$ cat src/rtl/bpc_pkg.sv
// Shared types, context codes and helpers for the bit-plane coder.
package bpc_pkg;

    typedef enum logic [2:0] {
        SB_LL  = 3'd0, SB_HL1 = 3'd1, SB_HL2 = 3'd2, SB_LH1 = 3'd3,
        SB_LH2 = 3'd4, SB_HH1 = 3'd5, SB_HH2 = 3'd6, SB_RSV = 3'd7
    } subband_e;

    typedef enum logic [1:0] {
        ST_IDLE, ST_ZC_MR, ST_SIGN, ST_DONE
    } state_e;

    localparam logic [4:0] CX_ZC0 = 5'd0,  CX_ZC1 = 5'd1,  CX_ZC2 = 5'd2;
    localparam logic [4:0] CX_ZC3 = 5'd3,  CX_ZC4 = 5'd4,  CX_ZC5 = 5'd5;
    localparam logic [4:0] CX_ZC6 = 5'd6,  CX_ZC7 = 5'd7,  CX_ZC8 = 5'd8;
    localparam logic [4:0] CX_SC0 = 5'd9,  CX_SC1 = 5'd10, CX_SC2 = 5'd11;
    localparam logic [4:0] CX_SC3 = 5'd12, CX_SC4 = 5'd13;
    localparam logic [4:0] CX_MR_FIRST0 = 5'd14;
    localparam logic [4:0] CX_MR_FIRST1 = 5'd15;
    localparam logic [4:0] CX_MR_LATER  = 5'd16;

    localparam logic [3:0] TOP_PLANE = 4'd14;

    // A coefficient counts as significant at plane p once any bit above p is set.
    function automatic logic is_sig(input logic [14:0] mag, input logic [3:0] p);
        return (mag >> ({1'b0, p} + 5'd1)) != 15'd0;
    endfunction

endpackage

$ cat src/rtl/bitplane_coder_if.sv
// Symbol port towards the MQ coder: registered CX/D/plane with valid/ready.
interface bitplane_coder_if;
    logic [4:0] cx;
    logic       d;
    logic [3:0] plane;
    logic       cx_valid;
    logic       cx_ready;

    modport master (output cx, d, plane, cx_valid, input cx_ready);
    modport slave  (input cx, d, plane, cx_valid, output cx_ready);
endinterface

$ cat src/rtl/bpc_ctx_lut.sv
// Combinational context formation (ZC, MR, sign) for the window centre at plane p.
// BPC_SIGN_CTX_EN enables neighbour-dependent sign contexts; otherwise sign is always CX_SC0.
module bpc_ctx_lut
    import bpc_pkg::*;
(
    input  logic [15:0] coef [9],
    input  logic [2:0]  subband,
    input  logic [3:0]  p,
    output logic [4:0]  zc_cx,
    output logic [4:0]  mr_cx,
    output logic [4:0]  sc_cx,
    output logic        sc_xor
);

    logic [8:0] sig;
    logic [1:0] h, v;
    logic [2:0] dg, hv;
    logic       first_ref;

    function automatic logic [4:0] zc_std(input logic [1:0] hc, input logic [1:0] vc,
                                          input logic [2:0] dc);
        if (hc == 2'd2) return CX_ZC8;
        if (hc == 2'd1) begin
            if (vc != 2'd0) return CX_ZC7;
            if (dc != 3'd0) return CX_ZC6;
            return CX_ZC5;
        end
        if (vc == 2'd2) return CX_ZC4;
        if (vc == 2'd1) return CX_ZC3;
        if (dc >= 3'd2) return CX_ZC2;
        if (dc == 3'd1) return CX_ZC1;
        return CX_ZC0;
    endfunction

    function automatic logic [4:0] zc_hh(input logic [2:0] hvc, input logic [2:0] dc);
        if (dc >= 3'd3) return CX_ZC8;
        if (dc == 3'd2) return (hvc >= 3'd1) ? CX_ZC7 : CX_ZC6;
        if (dc == 3'd1) return (hvc >= 3'd2) ? CX_ZC5 : (hvc == 3'd1) ? CX_ZC4 : CX_ZC3;
        return (hvc >= 3'd2) ? CX_ZC2 : (hvc == 3'd1) ? CX_ZC1 : CX_ZC0;
    endfunction

    always_comb begin
        for (int i = 0; i < 9; i++) sig[i] = is_sig(coef[i][14:0], p);
        h  = {1'b0, sig[3]} + {1'b0, sig[5]};
        v  = {1'b0, sig[1]} + {1'b0, sig[7]};
        dg = {2'b0, sig[0]} + {2'b0, sig[2]} + {2'b0, sig[6]} + {2'b0, sig[8]};
        hv = {1'b0, h} + {1'b0, v};

        case (subband_e'(subband))
            SB_HL1, SB_HL2: zc_cx = zc_std(v, h, dg);
            SB_HH1, SB_HH2: zc_cx = zc_hh(hv, dg);
            default:        zc_cx = zc_std(h, v, dg);
        endcase

        first_ref = (coef[4][14:0] >> ({1'b0, p} + 5'd2)) == 15'd0;
        if (!first_ref)                      mr_cx = CX_MR_LATER;
        else if (hv == 3'd0 && dg == 3'd0)   mr_cx = CX_MR_FIRST0;
        else                                 mr_cx = CX_MR_FIRST1;
    end

`ifdef BPC_SIGN_CTX_EN
    logic signed [2:0] hs, vs;

    function automatic logic signed [2:0] contrib(input logic [15:0] c, input logic s);
        if (!s) return 3'sd0;
        return c[15] ? -3'sd1 : 3'sd1;
    endfunction

    // Only the sign of each sum matters, so the clamp to -1..1 is implicit.
    always_comb begin
        hs     = contrib(coef[3], sig[3]) + contrib(coef[5], sig[5]);
        vs     = contrib(coef[1], sig[1]) + contrib(coef[7], sig[7]);
        sc_cx  = CX_SC0;
        sc_xor = 1'b0;
        if (hs > 3'sd0) begin
            sc_cx = (vs > 3'sd0) ? CX_SC4 : (vs == 3'sd0) ? CX_SC3 : CX_SC2;
        end else if (hs < 3'sd0) begin
            sc_xor = 1'b1;
            sc_cx  = (vs > 3'sd0) ? CX_SC2 : (vs == 3'sd0) ? CX_SC3 : CX_SC4;
        end else begin
            sc_cx  = (vs == 3'sd0) ? CX_SC0 : CX_SC1;
            sc_xor = (vs < 3'sd0);
        end
    end
`else
    assign sc_cx  = CX_SC0;
    assign sc_xor = 1'b0;
`endif

endmodule

$ cat src/rtl/bitplane_coder.sv
// Bit-plane coder for the centre of a 3x3 window: FSM, window registers and handshakes.
// Optional macro BPC_SIGN_CTX_EN selects neighbour-dependent sign contexts.
module bitplane_coder
    import bpc_pkg::*;
(
    input  logic                     clk,
    input  logic                     rst,
    input  logic                     bitplane_input_valid,
    input  logic [2:0]               subband,
    input  logic [15:0]              bitplane_data0,
    input  logic [15:0]              bitplane_data1,
    input  logic [15:0]              bitplane_data2,
    input  logic [15:0]              bitplane_data3,
    input  logic [15:0]              bitplane_data4,
    input  logic [15:0]              bitplane_data5,
    input  logic [15:0]              bitplane_data6,
    input  logic [15:0]              bitplane_data7,
    input  logic [15:0]              bitplane_data8,
    output logic                     bitplane_code_ready,
    output logic                     window_done,
    bitplane_coder_if.master         sym
);

    state_e      state_q, state_d;
    logic [3:0]  p_q, p_d;
    logic [15:0] coef_q [9];
    logic [15:0] coef_d [9];
    logic [2:0]  sb_q, sb_d;
    logic        ready_q, ready_d;
    logic        valid_q, valid_d;
    logic        done_q, done_d;
    logic [4:0]  cx_q, cx_d;
    logic        d_q, d_d;
    logic [3:0]  plane_q, plane_d;

    logic [4:0]  zc_cx, mr_cx, sc_cx;
    logic        sc_xor, xfer, sign_next;
    logic [14:0] cur_mag, nxt_mag;

    // Contexts are formed from the next-cycle window and plane so the symbol outputs can be registered.
    bpc_ctx_lut u_lut (
        .coef    (coef_d),
        .subband (sb_d),
        .p       (p_d),
        .zc_cx   (zc_cx),
        .mr_cx   (mr_cx),
        .sc_cx   (sc_cx),
        .sc_xor  (sc_xor)
    );

    always_comb begin
        state_d   = state_q;
        p_d       = p_q;
        coef_d    = coef_q;
        sb_d      = sb_q;
        xfer      = valid_q & sym.cx_ready;
        cur_mag   = coef_q[4][14:0];
        sign_next = !is_sig(cur_mag, p_q) && cur_mag[p_q];

        case (state_q)
            ST_IDLE: begin
                if (ready_q && bitplane_input_valid) begin
                    coef_d[0] = bitplane_data0;  coef_d[1] = bitplane_data1;
                    coef_d[2] = bitplane_data2;  coef_d[3] = bitplane_data3;
                    coef_d[4] = bitplane_data4;  coef_d[5] = bitplane_data5;
                    coef_d[6] = bitplane_data6;  coef_d[7] = bitplane_data7;
                    coef_d[8] = bitplane_data8;
                    sb_d      = subband;
                    p_d       = TOP_PLANE;
                    state_d   = ST_ZC_MR;
                end
            end
            ST_ZC_MR: begin
                if (xfer) begin
                    if (sign_next)       state_d = ST_SIGN;
                    else if (p_q == 4'd0) state_d = ST_DONE;
                    else                 p_d     = p_q - 4'd1;
                end
            end
            ST_SIGN: begin
                if (xfer) begin
                    if (p_q == 4'd0) begin
                        state_d = ST_DONE;
                    end else begin
                        p_d     = p_q - 4'd1;
                        state_d = ST_ZC_MR;
                    end
                end
            end
            default: state_d = ST_IDLE;
        endcase

        ready_d = (state_d == ST_IDLE);
        valid_d = (state_d == ST_ZC_MR) || (state_d == ST_SIGN);
        done_d  = (state_d == ST_DONE);
        nxt_mag = coef_d[4][14:0];
        cx_d    = CX_ZC0;
        d_d     = 1'b0;
        plane_d = 4'd0;
        if (state_d == ST_ZC_MR) begin
            cx_d    = is_sig(nxt_mag, p_d) ? mr_cx : zc_cx;
            d_d     = nxt_mag[p_d];
            plane_d = p_d;
        end else if (state_d == ST_SIGN) begin
            cx_d    = sc_cx;
            d_d     = coef_d[4][15] ^ sc_xor;
            plane_d = p_d;
        end
    end

    always_ff @(posedge clk) begin
        if (rst) begin
            state_q <= ST_IDLE;
            p_q     <= 4'd0;
            sb_q    <= 3'd0;
            ready_q <= 1'b0;
            valid_q <= 1'b0;
            done_q  <= 1'b0;
            cx_q    <= 5'd0;
            d_q     <= 1'b0;
            plane_q <= 4'd0;
        end else begin
            state_q <= state_d;
            p_q     <= p_d;
            sb_q    <= sb_d;
            ready_q <= ready_d;
            valid_q <= valid_d;
            done_q  <= done_d;
            cx_q    <= cx_d;
            d_q     <= d_d;
            plane_q <= plane_d;
        end
    end

    // NOTE: window storage is pure datapath, always overwritten on capture before use, so it carries no reset.
    always_ff @(posedge clk) begin
        coef_q <= coef_d;
    end

    assign bitplane_code_ready = ready_q;
    assign window_done         = done_q;
    assign sym.cx              = cx_q;
    assign sym.d               = d_q;
    assign sym.plane           = plane_q;
    assign sym.cx_valid        = valid_q;

endmodule
$ cat src/flat_wrapper.sv
// flat-port wrapper written by rule: the top's interface ports become plain ports
module bitplane_coder_flat import bpc_pkg::*;
  (clk, rst, bitplane_input_valid, subband, bitplane_data0, bitplane_data1, bitplane_data2, bitplane_data3, bitplane_data4, bitplane_data5, bitplane_data6, bitplane_data7, bitplane_data8, bitplane_code_ready, window_done, sym_cx, sym_d, sym_plane, sym_cx_valid, sym_cx_ready);
  bitplane_coder_if sym_i ();
  input  logic clk;
  input  logic rst;
  input  logic bitplane_input_valid;
  input  logic [2:0] subband;
  input  logic [15:0] bitplane_data0;
  input  logic [15:0] bitplane_data1;
  input  logic [15:0] bitplane_data2;
  input  logic [15:0] bitplane_data3;
  input  logic [15:0] bitplane_data4;
  input  logic [15:0] bitplane_data5;
  input  logic [15:0] bitplane_data6;
  input  logic [15:0] bitplane_data7;
  input  logic [15:0] bitplane_data8;
  output logic bitplane_code_ready;
  output logic window_done;
  output wire logic [$bits(sym_i.cx)-1:0] sym_cx;
  output wire logic [$bits(sym_i.d)-1:0] sym_d;
  output wire logic [$bits(sym_i.plane)-1:0] sym_plane;
  output wire logic [$bits(sym_i.cx_valid)-1:0] sym_cx_valid;
  input wire logic [$bits(sym_i.cx_ready)-1:0] sym_cx_ready;
  assign sym_cx = sym_i.cx;
  assign sym_d = sym_i.d;
  assign sym_plane = sym_i.plane;
  assign sym_cx_valid = sym_i.cx_valid;
  assign sym_i.cx_ready = sym_cx_ready;
  bitplane_coder u_core (.clk(clk), .rst(rst), .bitplane_input_valid(bitplane_input_valid), .subband(subband), .bitplane_data0(bitplane_data0), .bitplane_data1(bitplane_data1), .bitplane_data2(bitplane_data2), .bitplane_data3(bitplane_data3), .bitplane_data4(bitplane_data4), .bitplane_data5(bitplane_data5), .bitplane_data6(bitplane_data6), .bitplane_data7(bitplane_data7), .bitplane_data8(bitplane_data8), .bitplane_code_ready(bitplane_code_ready), .window_done(window_done), .sym(sym_i));
endmodule
$ cat config.mk
export PLATFORM = ihp-sg13g2
export DESIGN_NAME = bitplane_coder_flat
export DESIGN_NICKNAME = d
export VERILOG_FILES = /design/src/rtl/bpc_pkg.sv /design/src/rtl/bitplane_coder_if.sv /design/src/rtl/bpc_ctx_lut.sv /design/src/rtl/bitplane_coder.sv /design/src/flat_wrapper.sv
export SDC_FILE = /design/constraint.sdc
export NUM_CORES = 1
export LEC_CHECK = 0
export CORE_MARGIN = 20
export CORE_UTILIZATION = 57
export DETAILED_ROUTE_END_ITERATION = 8
export DONT_BUFFER_PORTS = 1
export PLACE_DENSITY = 0.8
export SLEW_MARGIN = 40
export SYNTH_ARGS = -nofsm -noshare
export SYNTH_HDL_FRONTEND = slang
export SYNTH_SLANG_ARGS = --single-unit
$ cat constraint.sdc
create_clock -name clk -period 5.1 [get_ports clk]
set_clock_uncertainty 0.2 [all_clocks]
set_input_delay 0.51 -clock clk [delete_from_list [all_inputs] [get_ports clk]]
set_output_delay 0.51 -clock clk [all_outputs]
set_load 0.02 [all_outputs]
==> impl_metrics.py, run 1 <==
metrics = {
    "synth": {
        "synth_cell_type_count": 41,
        "ys_seq_area_frac": 0.454,
        "ys_seq_elements": 150,
        "syn_area_mm2": 0.0162,
        "syn_avg_cell_area_um2": 18.1,
        "syn_inst": 896,
        "ys_warn_count": 1,
        "synth_ff_type": "dfrbpq_1",
    },
    "timing": {
        "fin_tns_setup_ns": 0,
        "rsz0062_at_grt": "no",
        "hold_viol": 0,
        "finalSetupViolCount": 0,
        "fin_crit_ns": 4.42,
        "fin_crit_sh": 0.867,
        "drv_fanout": 1,
        "holdWs_ns": 0.0488,
        "slew_viol_final": 0,
        "fmaxAchievable_ghz": 0.226,
        "tightest_slew_ns": 0.638,
        "max_slew_margin": 0.746,
    },
    "critical_path": {
        "r2r-end": "u_core.sym.cx[1]",
        "worstSetupStartpointType": "flip-flop",
        "critPathBufInv": 1,
        "crit_required_ns": 5.15,
        "cp_slowest_cell": "a221oi_1",
        "arrival_ns": 4.47,
        "crit_top_cell": "a221oi_1",
        "rrSetupSlack_ns": 0.68,
        "regToRegStartpoint": "u_core.p_q[0]",
        "r2r_cells": 17,
        "crit_chain": "buf_1, nor2b_2, a221oi_1, nor4_2, or3_1, nand3_1, a221oi_1, nand2_1, nor4_1, a221oi_1, or4_1, nor4_1, a221oi_1, mux2_1, a21o_1, a221oi_1, o21ai_1",
        "critPathKind": "flip-flop to flip-flop",
        "path_max_fanout": 8,
        "endpoint_kind": "flip-flop",
        "cp_slowest_stage_delay_ns": 0.60,
        "cp_top_family": "simple AND/OR/NAND/NOR gates",
        "startpoint": "u_core.p_q[0]",
    },
    "finish": {
        "syn2layout_area_growth_pct": 13.6,
        "fill_cells": 1296,
        "most-common-layout-cells": "dfrbpq_1 (150), tiehi (150), mux2_1 (143)",
        "post-route-util": 0.673,
        "finish.net_count": 1240,
        "fin_cells": 1097,
        "final_layout_size_suffix_gt1_frac": 0.0638,
        "antenna_cells": 0,
        "stdcell_area_mm2": 0.0184,
    },
    "clock_tree": {
        "cts_num_sinks": 150,
        "cts_buffer_depth": 3,
        "cts_tree": "built",
        "cts-hold-fix-buffers": 2,
        "h-tree-depth": 5,
        "cts_root_buffer": "buf_8",
        "cts_made_buffers": 49,
        "cts.repair.resized": 0,
        "clk-insertion-delay-late_ns": 0.38,
        "cts.clk_slew.worst_paths_ns": 0.03,
        "postCtsSetupRepairBufs": 0,
    },
    "placement": {
        "gp_congestion": 0.529,
        "placed_area_mm2": 0.0168,
        "dp.cells": 1035,
        "io_buffers": 0,
        "dp_hpwl_um": 27900,
    },
    "floorplanning": {
        "die_h_um": 208,
        "rows": 43,
        "taps": 0,
        "pin_count": 164,
        "die_x_um": 208,
        "die-area_mm2": 0.0434,
        "core_area_mm2": 0.0273,
        "start_util": 0.592,
    },
    "power": {
        "p_leak_nw": 674,
        "vdd_ir_drop_max_mv": 2.37,
        "powerDensity_mw_per_mm2": 224,
    },
    "routing": {
        "first_pass_iters": 5,
        "vias": 7188,
        "wirelength_um": 35700,
        "dr.first_iter.drc_count": 526,
        "drc": 0,
        "postRouteAntennaNets": 0,
        "wl_per_cell_um": 32.5,
        "viasPerCell": 6.55,
    },
    "grt": {
        "grt_pass1_vias": 7129,
        "grt_pass1_wl_um": 52100,
        "track_usage": 0.108,
        "grt_max_degree": 17,
        "antenna_found_initial": 0,
        "overflow": 0,
    },
    "hold_path": {
        "hp-start": "subband[0]",
        "hp-class": "input pin to flip-flop",
        "worstHoldEndpoint": "u_core.sb_q[0]",
        "min_delay_path_depth": 2,
    },
    "outcome": {
        "violations": "fanout limit",
        "status": "finished, violations left",
    },
    "flow_run": {
        "cap_viol_max_count": 0,
    },
}
[registers in the layout, summed over array words and instances, names as in the netlist]
| register | count |
|---|---|
| u_core.window_done | 1 |
| u_core.sym.d | 1 |
| u_core.state_q | 2 |
| u_core.coef_q | 128 |
| u_core.sym.plane | 4 |
| u_core.bitplane_code_ready | 1 |
| u_core.sb_q | 3 |
| u_core.sym.cx_valid | 1 |
| u_core.sym.cx | 5 |
| u_core.p_q | 4 |
[logic make-up (layout without fill, tap and decap cells)]
kind of cell,after synthesis,after routing,synth area share
other,1,150,0.000449
AND/OR/NAND/NOR,303,303,0.174
buffers and inverters,93,145,0.0652
flip-flops,150,150,0.454
multiplexers,148,148,0.172
AO/OA/AOI/OAI,197,197,0.130
XOR/XNOR,4,4,0.00359
[worst reg2reg max path: stages, from the launching register on]
cell	delay (ns)
dfrbpq_1	0.29
buf_1	0.23
nor2b_2	0.16
a221oi_1	0.11
nor4_2	0.17
or3_1	0.17
nand3_1	0.25
a221oi_1	0.60
nand2_1	0.43
nor4_1	0.23
a221oi_1	0.18
or4_1	0.33
nor4_1	0.22
a221oi_1	0.16
mux2_1	0.18
a21o_1	0.12
a221oi_1	0.17
o21ai_1	0.09
[where the power goes]
| group | internal, mW | switching (mW) | total, mW |
|---|---|---|---|
| Combinational | 0.328 | 0.400 | 0.729 |
| Clock | 0.935 | 0.416 | 1.35 |
| Sequential | 1.97 | 0.0754 | 2.04 |
[routing by layer]
metal | track usage | share of wire | up-vias | wire (um)
Metal1 | - | - | 3598 | -
Metal2 | 0.273 | 0.52 | 3304 | 18400
Metal3 | 0.170 | 0.44 | 284 | 15600
Metal4 | 0.00227 | 0.046 | 2 | 1640
Metal5 | 0 | 0.000084 | - | 3
[worst max path at each step]
stage                       endpoint  cells after the start
finish              u_core.sym.cx[1]                     17
floorplan           u_core.sym.cx[0]                     17
global placement    u_core.sym.cx[2]                     19
detailed placement  u_core.sym.cx[1]                     17
global route        u_core.sym.cx[1]                     19
CTS                 u_core.sym.cx[1]                     17
[through the flow]
| step | power [mW] | setup WS [ns] |
|---|---|---|
| floorplan | 2.60 | 2.07 |
| detailed placement | 2.76 | 0.901 |
| global route | 4.26 | 0.427 |
| global placement | 2.73 | 0.984 |
| CTS | 4.12 | 0.838 |
| finish | 4.12 | 0.676 |
[synthesized netlist by cell type (2+ instances only)]
cell | count | area, um^2
dfrbpq_1 | 150 | 7350
mux2_1 | 143 | 2590
nor2_1 | 69 | 501
o21ai_1 | 68 | 617
nand2_1 | 56 | 406
a21oi_1 | 47 | 426
a221oi_1 | 32 | 464
nand3_1 | 28 | 254
buf_1 | 26 | 189
or2_1 | 26 | 236
a21o_1 | 25 | 318
a22oi_1 | 23 | 250
buf_2 | 22 | 200
inv_1 | 19 | 103
nor3_1 | 18 | 163
and2_1 | 16 | 145
and3_1 | 12 | 152
or3_1 | 12 | 152
buf_4 | 11 | 160
buf_8 | 11 | 259
nand3b_1 | 11 | 140
nand2b_1 | 10 | 90.7
nor2b_1 | 9 | 81.6
nand4_1 | 6 | 65.3
mux4_1 | 5 | 191
nor4_1 | 5 | 54.4
or4_1 | 5 | 72.6
and4_1 | 4 | 58.1
nor4_2 | 4 | 87.1
buf_16 | 3 | 136
nor2_2 | 3 | 32.7
nor2b_2 | 3 | 38.1
nor3_2 | 3 | 49.0
and3_2 | 2 | 25.4
xnor2_1 | 2 | 29.0
xor2_1 | 2 | 29.0
[area by class of cell]
type | count | area, um^2 | share of cell area
Multi-Input combinational cell | 652 | 7760 | 0.422
Tie cell | 150 | 1090 | 0.0592
Clock inverter | 10 | 54.4 | 0.00296
Timing Repair Buffer | 66 | 510 | 0.0277
Sequential cell | 150 | 7350 | 0.400
Clock buffer | 49 | 1500 | 0.0818
Inverter | 20 | 111 | 0.00602
No activity file was read; power rests on OpenSTA's default activity.
==> inputs of run 2 (changes only) <==
--- a/config.mk
+++ b/config.mk
@@ -5,12 +5,15 @@
 export SDC_FILE = /design/constraint.sdc
 export NUM_CORES = 1
 export LEC_CHECK = 0
+export ABC_AREA = 1
+export CELL_PAD_IN_SITES_DETAIL_PLACEMENT = 2
+export CELL_PAD_IN_SITES_GLOBAL_PLACEMENT = 2
 export CORE_MARGIN = 20
-export CORE_UTILIZATION = 57
+export CORE_UTILIZATION = 44
 export DETAILED_ROUTE_END_ITERATION = 8
 export DONT_BUFFER_PORTS = 1
-export PLACE_DENSITY = 0.8
-export SLEW_MARGIN = 40
+export PLACE_DENSITY = 0.93
+export SLEW_MARGIN = 10
 export SYNTH_ARGS = -nofsm -noshare
 export SYNTH_HDL_FRONTEND = slang
 export SYNTH_SLANG_ARGS = --single-unit
==> run 2 against run 1 <==
- the run still ends with fanout limit unresolved
- via count grew 1.4%
- die area grew 19%
- sequential power hardly changed
- power decreased by 0.75%
- non-clock buffer count is 1 lower
- highest routed layer is now Metal4
==> impl_metrics.py, run 2 <==
metrics = {
    "finish": {
        "fin_cells": 1236,
        "top_register": "u_core.coef_q",
        "most-common-layout-cells": "nand2_1 (179), dfrbpq_1 (150), tiehi (150)",
        "final_common_cell": "nand2_1",
        "syn2layout_area_growth_pct": 16.1,
        "finish.net_count": 1379,
        "final_layout_size_suffix_gt1_frac": 0.0898,
        "largest_reg_flops": 128,
        "antenna_cells": 0,
    },
    "hold_path": {
        "min_delay_path_depth": 1,
        "hp-class": "input pin to flip-flop",
    },
    "critical_path": {
        "critPathBufInv": 6,
        "r2r_cells": 33,
        "endpoint_kind": "flip-flop",
        "crit_top_cell": "nand2_1",
        "cp_slowest_stage_delay_ns": 0.30,
        "path_max_fanout": 8,
        "arrival_ns": 4.08,
        "crit_required_ns": 5.14,
        "cp_top_family": "simple AND/OR/NAND/NOR gates",
        "worstSetupStartpointType": "flip-flop",
        "critPathKind": "flip-flop to flip-flop",
        "crit_cells": 33,
        "cp_slowest_cell": "dfrbpq_1",
    },
    "placement": {
        "dp_slack_ns": 1.11,
        "io_buffers": 0,
        "dp_hpwl_um": 30300,
        "dp.cells": 1174,
        "gp_congestion": 0.522,
    },
    "clock_tree": {
        "cts_root_buffer": "buf_8",
        "clk-insertion-delay-late_ns": 0.37,
        "cts.clk_slew.worst_paths_ns": 0.03,
        "cts_num_sinks": 150,
        "cts_tree": "built",
        "cts_buffer_depth": 3,
        "h-tree-depth": 5,
        "cts.repair.resized": 0,
        "cts_made_buffers": 49,
    },
    "synth": {
        "synth_comb_area_leader": "simple AND/OR/NAND/NOR gates",
        "syn_avg_cell_area_um2": 15.3,
        "syn_area_mm2": 0.0155,
        "yosysTopAreaCellShare": 0.475,
        "syn_inst": 1010,
        "yosysTopAreaCell": "dfrbpq_1",
        "synth_xor_area_frac": 0.00281,
        "synthTopCellsByArea": "dfrbpq_1 (47%), nand2_1 (8.4%), mux2_1 (8.2%)",
        "muxShareOfSynthArea": 0.0820,
        "synth_ff_type": "dfrbpq_1",
        "ys_warn_count": 1,
        "ys_seq_elements": 150,
        "synth_common_cells": "nand2_1 (179), dfrbpq_1 (150), inv_1 (101)",
        "yosys.area_share.simple": 0.235,
        "synth_compound_area_frac": 0.124,
        "synth_most_common_cell": "nand2_1",
        "ys_seq_area_frac": 0.475,
        "synth_cell_type_count": 37,
    },
    "timing": {
        "tightest_slew_ns": 0.411,
        "holdWs_ns": 0.0225,
        "hold_viol": 0,
        "rsz0062_at_grt": "no",
        "max_slew_margin": 0.836,
        "fmaxAchievable_ghz": 0.248,
        "finalSetupViolCount": 0,
        "fin_crit_ns": 4.03,
        "fin_crit_sh": 0.791,
        "fin_tns_setup_ns": 0,
        "slew_viol_final": 0,
        "fin_ws_ns": 1.07,
        "drv_fanout": 1,
    },
    "power": {
        "p_switching_uw": 936,
        "power_frac_clock": 0.334,
        "p_leak_nw": 1070,
        "p_sw_frac": 0.229,
        "p_comb_frac": 0.174,
        "seqPwrFrac": 0.492,
        "powerDensity_mw_per_mm2": 228,
        "vdd_ir_drop_max_mv": 4.13,
        "internal_power_mw": 3.16,
    },
    "grt": {
        "track_usage": 0.106,
        "grt_max_degree": 17,
        "overflow": 0,
        "grt_pass1_vias": 7892,
        "grt_pass1_wl_um": 61300,
        "antenna_found_initial": 0,
    },
    "floorplanning": {
        "rows": 48,
        "die_h_um": 228,
        "taps": 0,
        "start_util": 0.456,
        "core_area_mm2": 0.0340,
        "die_x_um": 228,
        "die-area_mm2": 0.0518,
        "pin_count": 164,
    },
    "outcome": {
        "violations": "fanout limit",
        "status": "finished, violations left",
    },
    "routing": {
        "viasPerCell": 5.90,
        "wl_per_cell_um": 33.2,
        "dr.first_iter.drc_count": 352,
        "wirelength_um": 41000,
        "drc": 0,
        "vias": 7291,
        "postRouteAntennaNets": 0,
        "first_pass_iters": 5,
    },
    "flow_run": {
        "cap_viol_max_count": 0,
    },
}
==> run 2: cell count changes after synthesis, sizes merged, moves of 19 or more <==
| cell | delta |
|---|---|
| inv | +88 |
| o21ai | +25 |
| or2 | -24 |
| a22oi | -19 |
| a21oi | +29 |
| a221oi | -27 |
| buf | -26 |
| mux2 | -73 |
| nand2 | +151 |
| nand2b | +48 |
==> run 2: metal layers <==
metal,track usage,vias up,wire length [um]
Metal1,-,3711,-
Metal3,0.152,110,16700
Metal4,0.000682,0,917
Metal2,0.285,3470,23500
Metal5,0,-,0
==> run 2: cell families (layout without fill, tap and decap cells) <==
| group | count (synthesis) | after routing |
|---|---|---|
| AOI/OAI and AO/OA | 196 | 196 |
| muxes | 70 | 70 |
| and+or+nand+nor | 435 | 435 |
| buffers and inverters | 155 | 232 |
| other | 1 | 150 |
| DFF | 150 | 150 |
| xor gates and xnor gates | 3 | 3 |
==> run 2: per-stage QoR <==
stage          area (um^2)   util  power, mW
2_1_floorplan        16600      -       2.52
6_report             18000  0.529       4.09
3_3_place_gp         16400  0.482       2.65
5_1_grt              18000  0.529       4.26
3_5_place_dp         16400  0.482       2.70
4_1_cts              18000  0.529       4.10
==> run 2: area by class of cell <==
cell class	count	area, um^2
tie	150	1090
inverter	108	611
clock buffer	49	1500
fill	2157	16000
sequential	150	7350
timing repair buffer	65	494
clock inverter	10	54.4
multi-input combinational	704	6870
==> run 2: power by group through the flow <==
stage / registers, mW / clock network, mW / logic [mW]
after floorplan: 2.00 / 0 / 0.518
after global placement: 2.01 / 0 / 0.641
after detailed placement: 2.02 / 0 / 0.675
after CTS: 2.02 / 1.37 / 0.708
after global routing: 2.03 / 1.44 / 0.794
final: 2.01 / 1.37 / 0.711
==> run 2: worst paths after layout <==
path,end,slack [ns],from
max,u_core.sym.cx[1],1.07,u_core.p_q[0]
min,u_core.window_done,0.02,rst
max reg2reg,u_core.sym.cx[1],1.07,u_core.p_q[0]
min reg2reg,u_core.coef_q[116],0.12,u_core.coef_q[116]
==> run 2: repair_timing <==
action | 4_1_cts | 5_1_grt
setup buffers | 0 | 0
hold buffers | 1 | 1
endpoints found under the hold margin | 9 | 3
==> inputs of run 3 (changes only) <==
--- a/config.mk
+++ b/config.mk
@@ -9,10 +9,10 @@
 export CELL_PAD_IN_SITES_DETAIL_PLACEMENT = 2
 export CELL_PAD_IN_SITES_GLOBAL_PLACEMENT = 2
 export CORE_MARGIN = 20
-export CORE_UTILIZATION = 44
+export CORE_UTILIZATION = 41
 export DETAILED_ROUTE_END_ITERATION = 8
 export DONT_BUFFER_PORTS = 1
-export PLACE_DENSITY = 0.93
+export PLACE_DENSITY = 0.88
 export SLEW_MARGIN = 10
 export SYNTH_ARGS = -nofsm -noshare
 export SYNTH_HDL_FRONTEND = slang
==> constraint.sdc (replaced) <==
create_clock -name clk -period 4.2 [get_ports clk]
set_clock_uncertainty 0.2 [all_clocks]
set_input_delay 0.42 -clock clk [delete_from_list [all_inputs] [get_ports clk]]
set_output_delay 0.42 -clock clk [all_outputs]
set_load 0.02 [all_outputs]
==> run 3 against run 2 <==
- sequential power grew 22%
- clock power grew 23%
- the flow still finishes with violations (fanout limit)
- clock-buffer cell count is the same
- design area grew 5.9%
- register-to-register slack lost 0.66 ns
- critical path type unchanged
- combinational power grew 31%
- non-clock buffer count grew 68
- critical path depth is the same
- global-route usage grew 0.12 points
- worst setup slack lost 0.66 ns
- highest routed layer is now Metal5
- cell count grew 5.5%
- die area grew 6.0%
==> impl_metrics.py, run 3 (synthesized netlist as in run 2, its figures left out) <==
metrics = {
    "outcome": {
        "status": "finished, violations left",
        "violations": "fanout limit",
    },
    "routing": {
        "viasPerCell": 6.04,
        "dr.first_iter.drc_count": 458,
        "wl_metal4_um": 1320,
        "vias": 7877,
        "postRouteAntennaNets": 0,
        "metal2_length_um": 27000,
        "wl_per_cell_um": 35.3,
        "drc": 0,
        "wl_metal3_um": 17700,
        "wirelength_um": 46000,
        "first_pass_iters": 6,
    },
    "critical_path": {
        "rrSetupSlack_ns": 0.41,
        "r2r-end": "u_core.sym.cx[0]",
        "path_max_fanout": 8,
        "cp_slowest_stage_delay_ns": 0.22,
        "r2r_cells": 33,
        "regToRegStartpoint": "u_core.p_q[0]",
        "worstSetupStartpointType": "flip-flop",
        "cp_slowest_cell": "buf_1",
        "arrival_ns": 3.84,
        "endpoint_kind": "flip-flop",
        "critPathKind": "flip-flop to flip-flop",
        "crit_required_ns": 4.24,
        "crit_top_cell": "nand2_1",
    },
    "grt": {
        "grt_pass1_wl_um": 65200,
        "antenna_found_initial": 0,
        "overflow": 0,
        "track_usage": 0.107,
        "grt_max_degree": 17,
        "grt_pass1_vias": 8166,
    },
    "floorplanning": {
        "die-area_mm2": 0.0549,
        "core_area_mm2": 0.0367,
        "pin_count": 164,
        "start_util": 0.422,
        "taps": 0,
        "die_x_um": 234,
        "rows": 50,
        "die_h_um": 234,
    },
    "power": {
        "powerDensity_mw_per_mm2": 267,
        "vdd_ir_drop_max_mv": 6.28,
        "p_leak_nw": 1200,
        "power_mw": 5.08,
    },
    "timing": {
        "finalSetupViolCount": 0,
        "fin_crit_sh": 0.903,
        "fmaxAchievable_ghz": 0.264,
        "tightest_slew_ns": 0.343,
        "hold_viol": 0,
        "max_slew_margin": 0.863,
        "fin_crit_ns": 3.79,
        "rsz0062_at_grt": "no",
        "fin_ws_ns": 0.408,
        "slew_viol_final": 0,
        "drv_fanout": 1,
        "fin_tns_setup_ns": 0,
    },
    "finish": {
        "syn2layout_area_growth_pct": 22.9,
        "antenna_cells": 0,
        "most-common-layout-cells": "nand2_1 (179), dfrbpq_1 (150), tiehi (150)",
        "multiInputGateArea_mm2": 0.00687,
        "final_common_cell": "nand2_1",
        "fill_cells": 2296,
        "top_register": "u_core.coef_q",
        "final_layout_size_suffix_gt1_frac": 0.0882,
        "regArea_mm2": 0.00735,
        "largest_reg_flops": 128,
        "finish.net_count": 1447,
        "fin_cells": 1304,
    },
    "hold_path": {
        "hp-class": "input pin to flip-flop",
        "hp-start": "bitplane_data2[2]",
        "min_delay_path_depth": 2,
        "worstHoldEndpoint": "u_core.coef_q[98]",
    },
    "placement": {
        "gp_congestion": 0.520,
        "dp_hpwl_um": 30500,
        "dp.cells": 1181,
        "io_buffers": 0,
        "dp_slack_ns": 0.471,
    },
    "clock_tree": {
        "cts_num_sinks": 150,
        "cts_buffer_depth": 3,
        "cts.clk_slew.worst_paths_ns": 0.03,
        "cts_made_buffers": 49,
        "clk-insertion-delay-late_ns": 0.37,
        "cts_root_buffer": "buf_8",
        "cts_tree": "built",
        "h-tree-depth": 5,
    },
    "flow_run": {
        "cap_viol_max_count": 0,
    },
}
[run 3: cell types whose count changed in the layout (fill, tap and decap cells not counted)]
cell           previous run  this run
buf_2                     2         4
dlygate4sd3_1             2        60
buf_1                    61        67
buf_8                    33        35
[run 3: worst max-delay path by stage]
stage / startpoint / end / slack (ns) / depth (start not counted)
after floorplan: bitplane_input_valid / u_core.sym.cx[0] / 1.42 / 20
after global placement: u_core.p_q[0] / u_core.sym.cx[1] / 0.56 / 32
after detailed placement: u_core.p_q[0] / u_core.sym.cx[1] / 0.47 / 32
after CTS: u_core.p_q[0] / u_core.sym.cx[1] / 0.44 / 31
after global routing: u_core.p_q[0] / u_core.sym.cx[0] / 0.03 / 33
final: u_core.p_q[0] / u_core.sym.cx[0] / 0.41 / 33
[run 3: per-stage QoR]
step	hold WS, ns	utilization	instance area (um^2)
floorplan	0.0984	-	16600
finish	0.0150	0.519	19000
detailed placement	0.115	0.449	16500
global route	-0.00214	0.519	19000
global placement	0.110	0.449	16500
CTS	0.000898	0.513	18800
[run 3: cell type report]
type                    instances  share of cell area
repair buffers                133              0.0814
clock inverters                10             0.00286
inverters                     108              0.0321
clock buffers                  49              0.0790
tie cells                     150              0.0572
flip-flops and latches        150               0.386
multi-input cells             704               0.361
[run 3: worst max-delay path: cells and delay by family, from the launching register on]
| kind | cells | cell delay (ns) |
|---|---|---|
| AOI/OAI and AO/OA | 5 | 0.49 |
| and+or+nand+nor | 24 | 2.00 |
| buffers and inverters | 4 | 0.77 |
| DFF | 1 | 0.21 |
[run 3: metal layers]
metal / vias up / share of wire / GRT usage
Metal3: 184 / 0.38 / 0.149
Metal2: 3838 / 0.59 / 0.295
Metal4: 4 / 0.029 / 0.000480
Metal5: - / 0.00041 / 0
Metal1: 3851 / - / -
[run 3: power by group]
| part | switching [mW] | total, mW | internal, mW |
|---|---|---|---|
| Clock | 0.553 | 1.69 | 1.14 |
| Sequential | 0.0942 | 2.46 | 2.37 |
| Combinational | 0.572 | 0.932 | 0.360 |
| Total | 1.22 | 5.08 | 3.86 |
[run 3: what timing repair did]
action	in CTS	in global routing
resized for setup	0	1
hold endpoints to repair	62	12
hold buffers	48	12
setup endpoints to repair	0	3
setup buffers	0	2
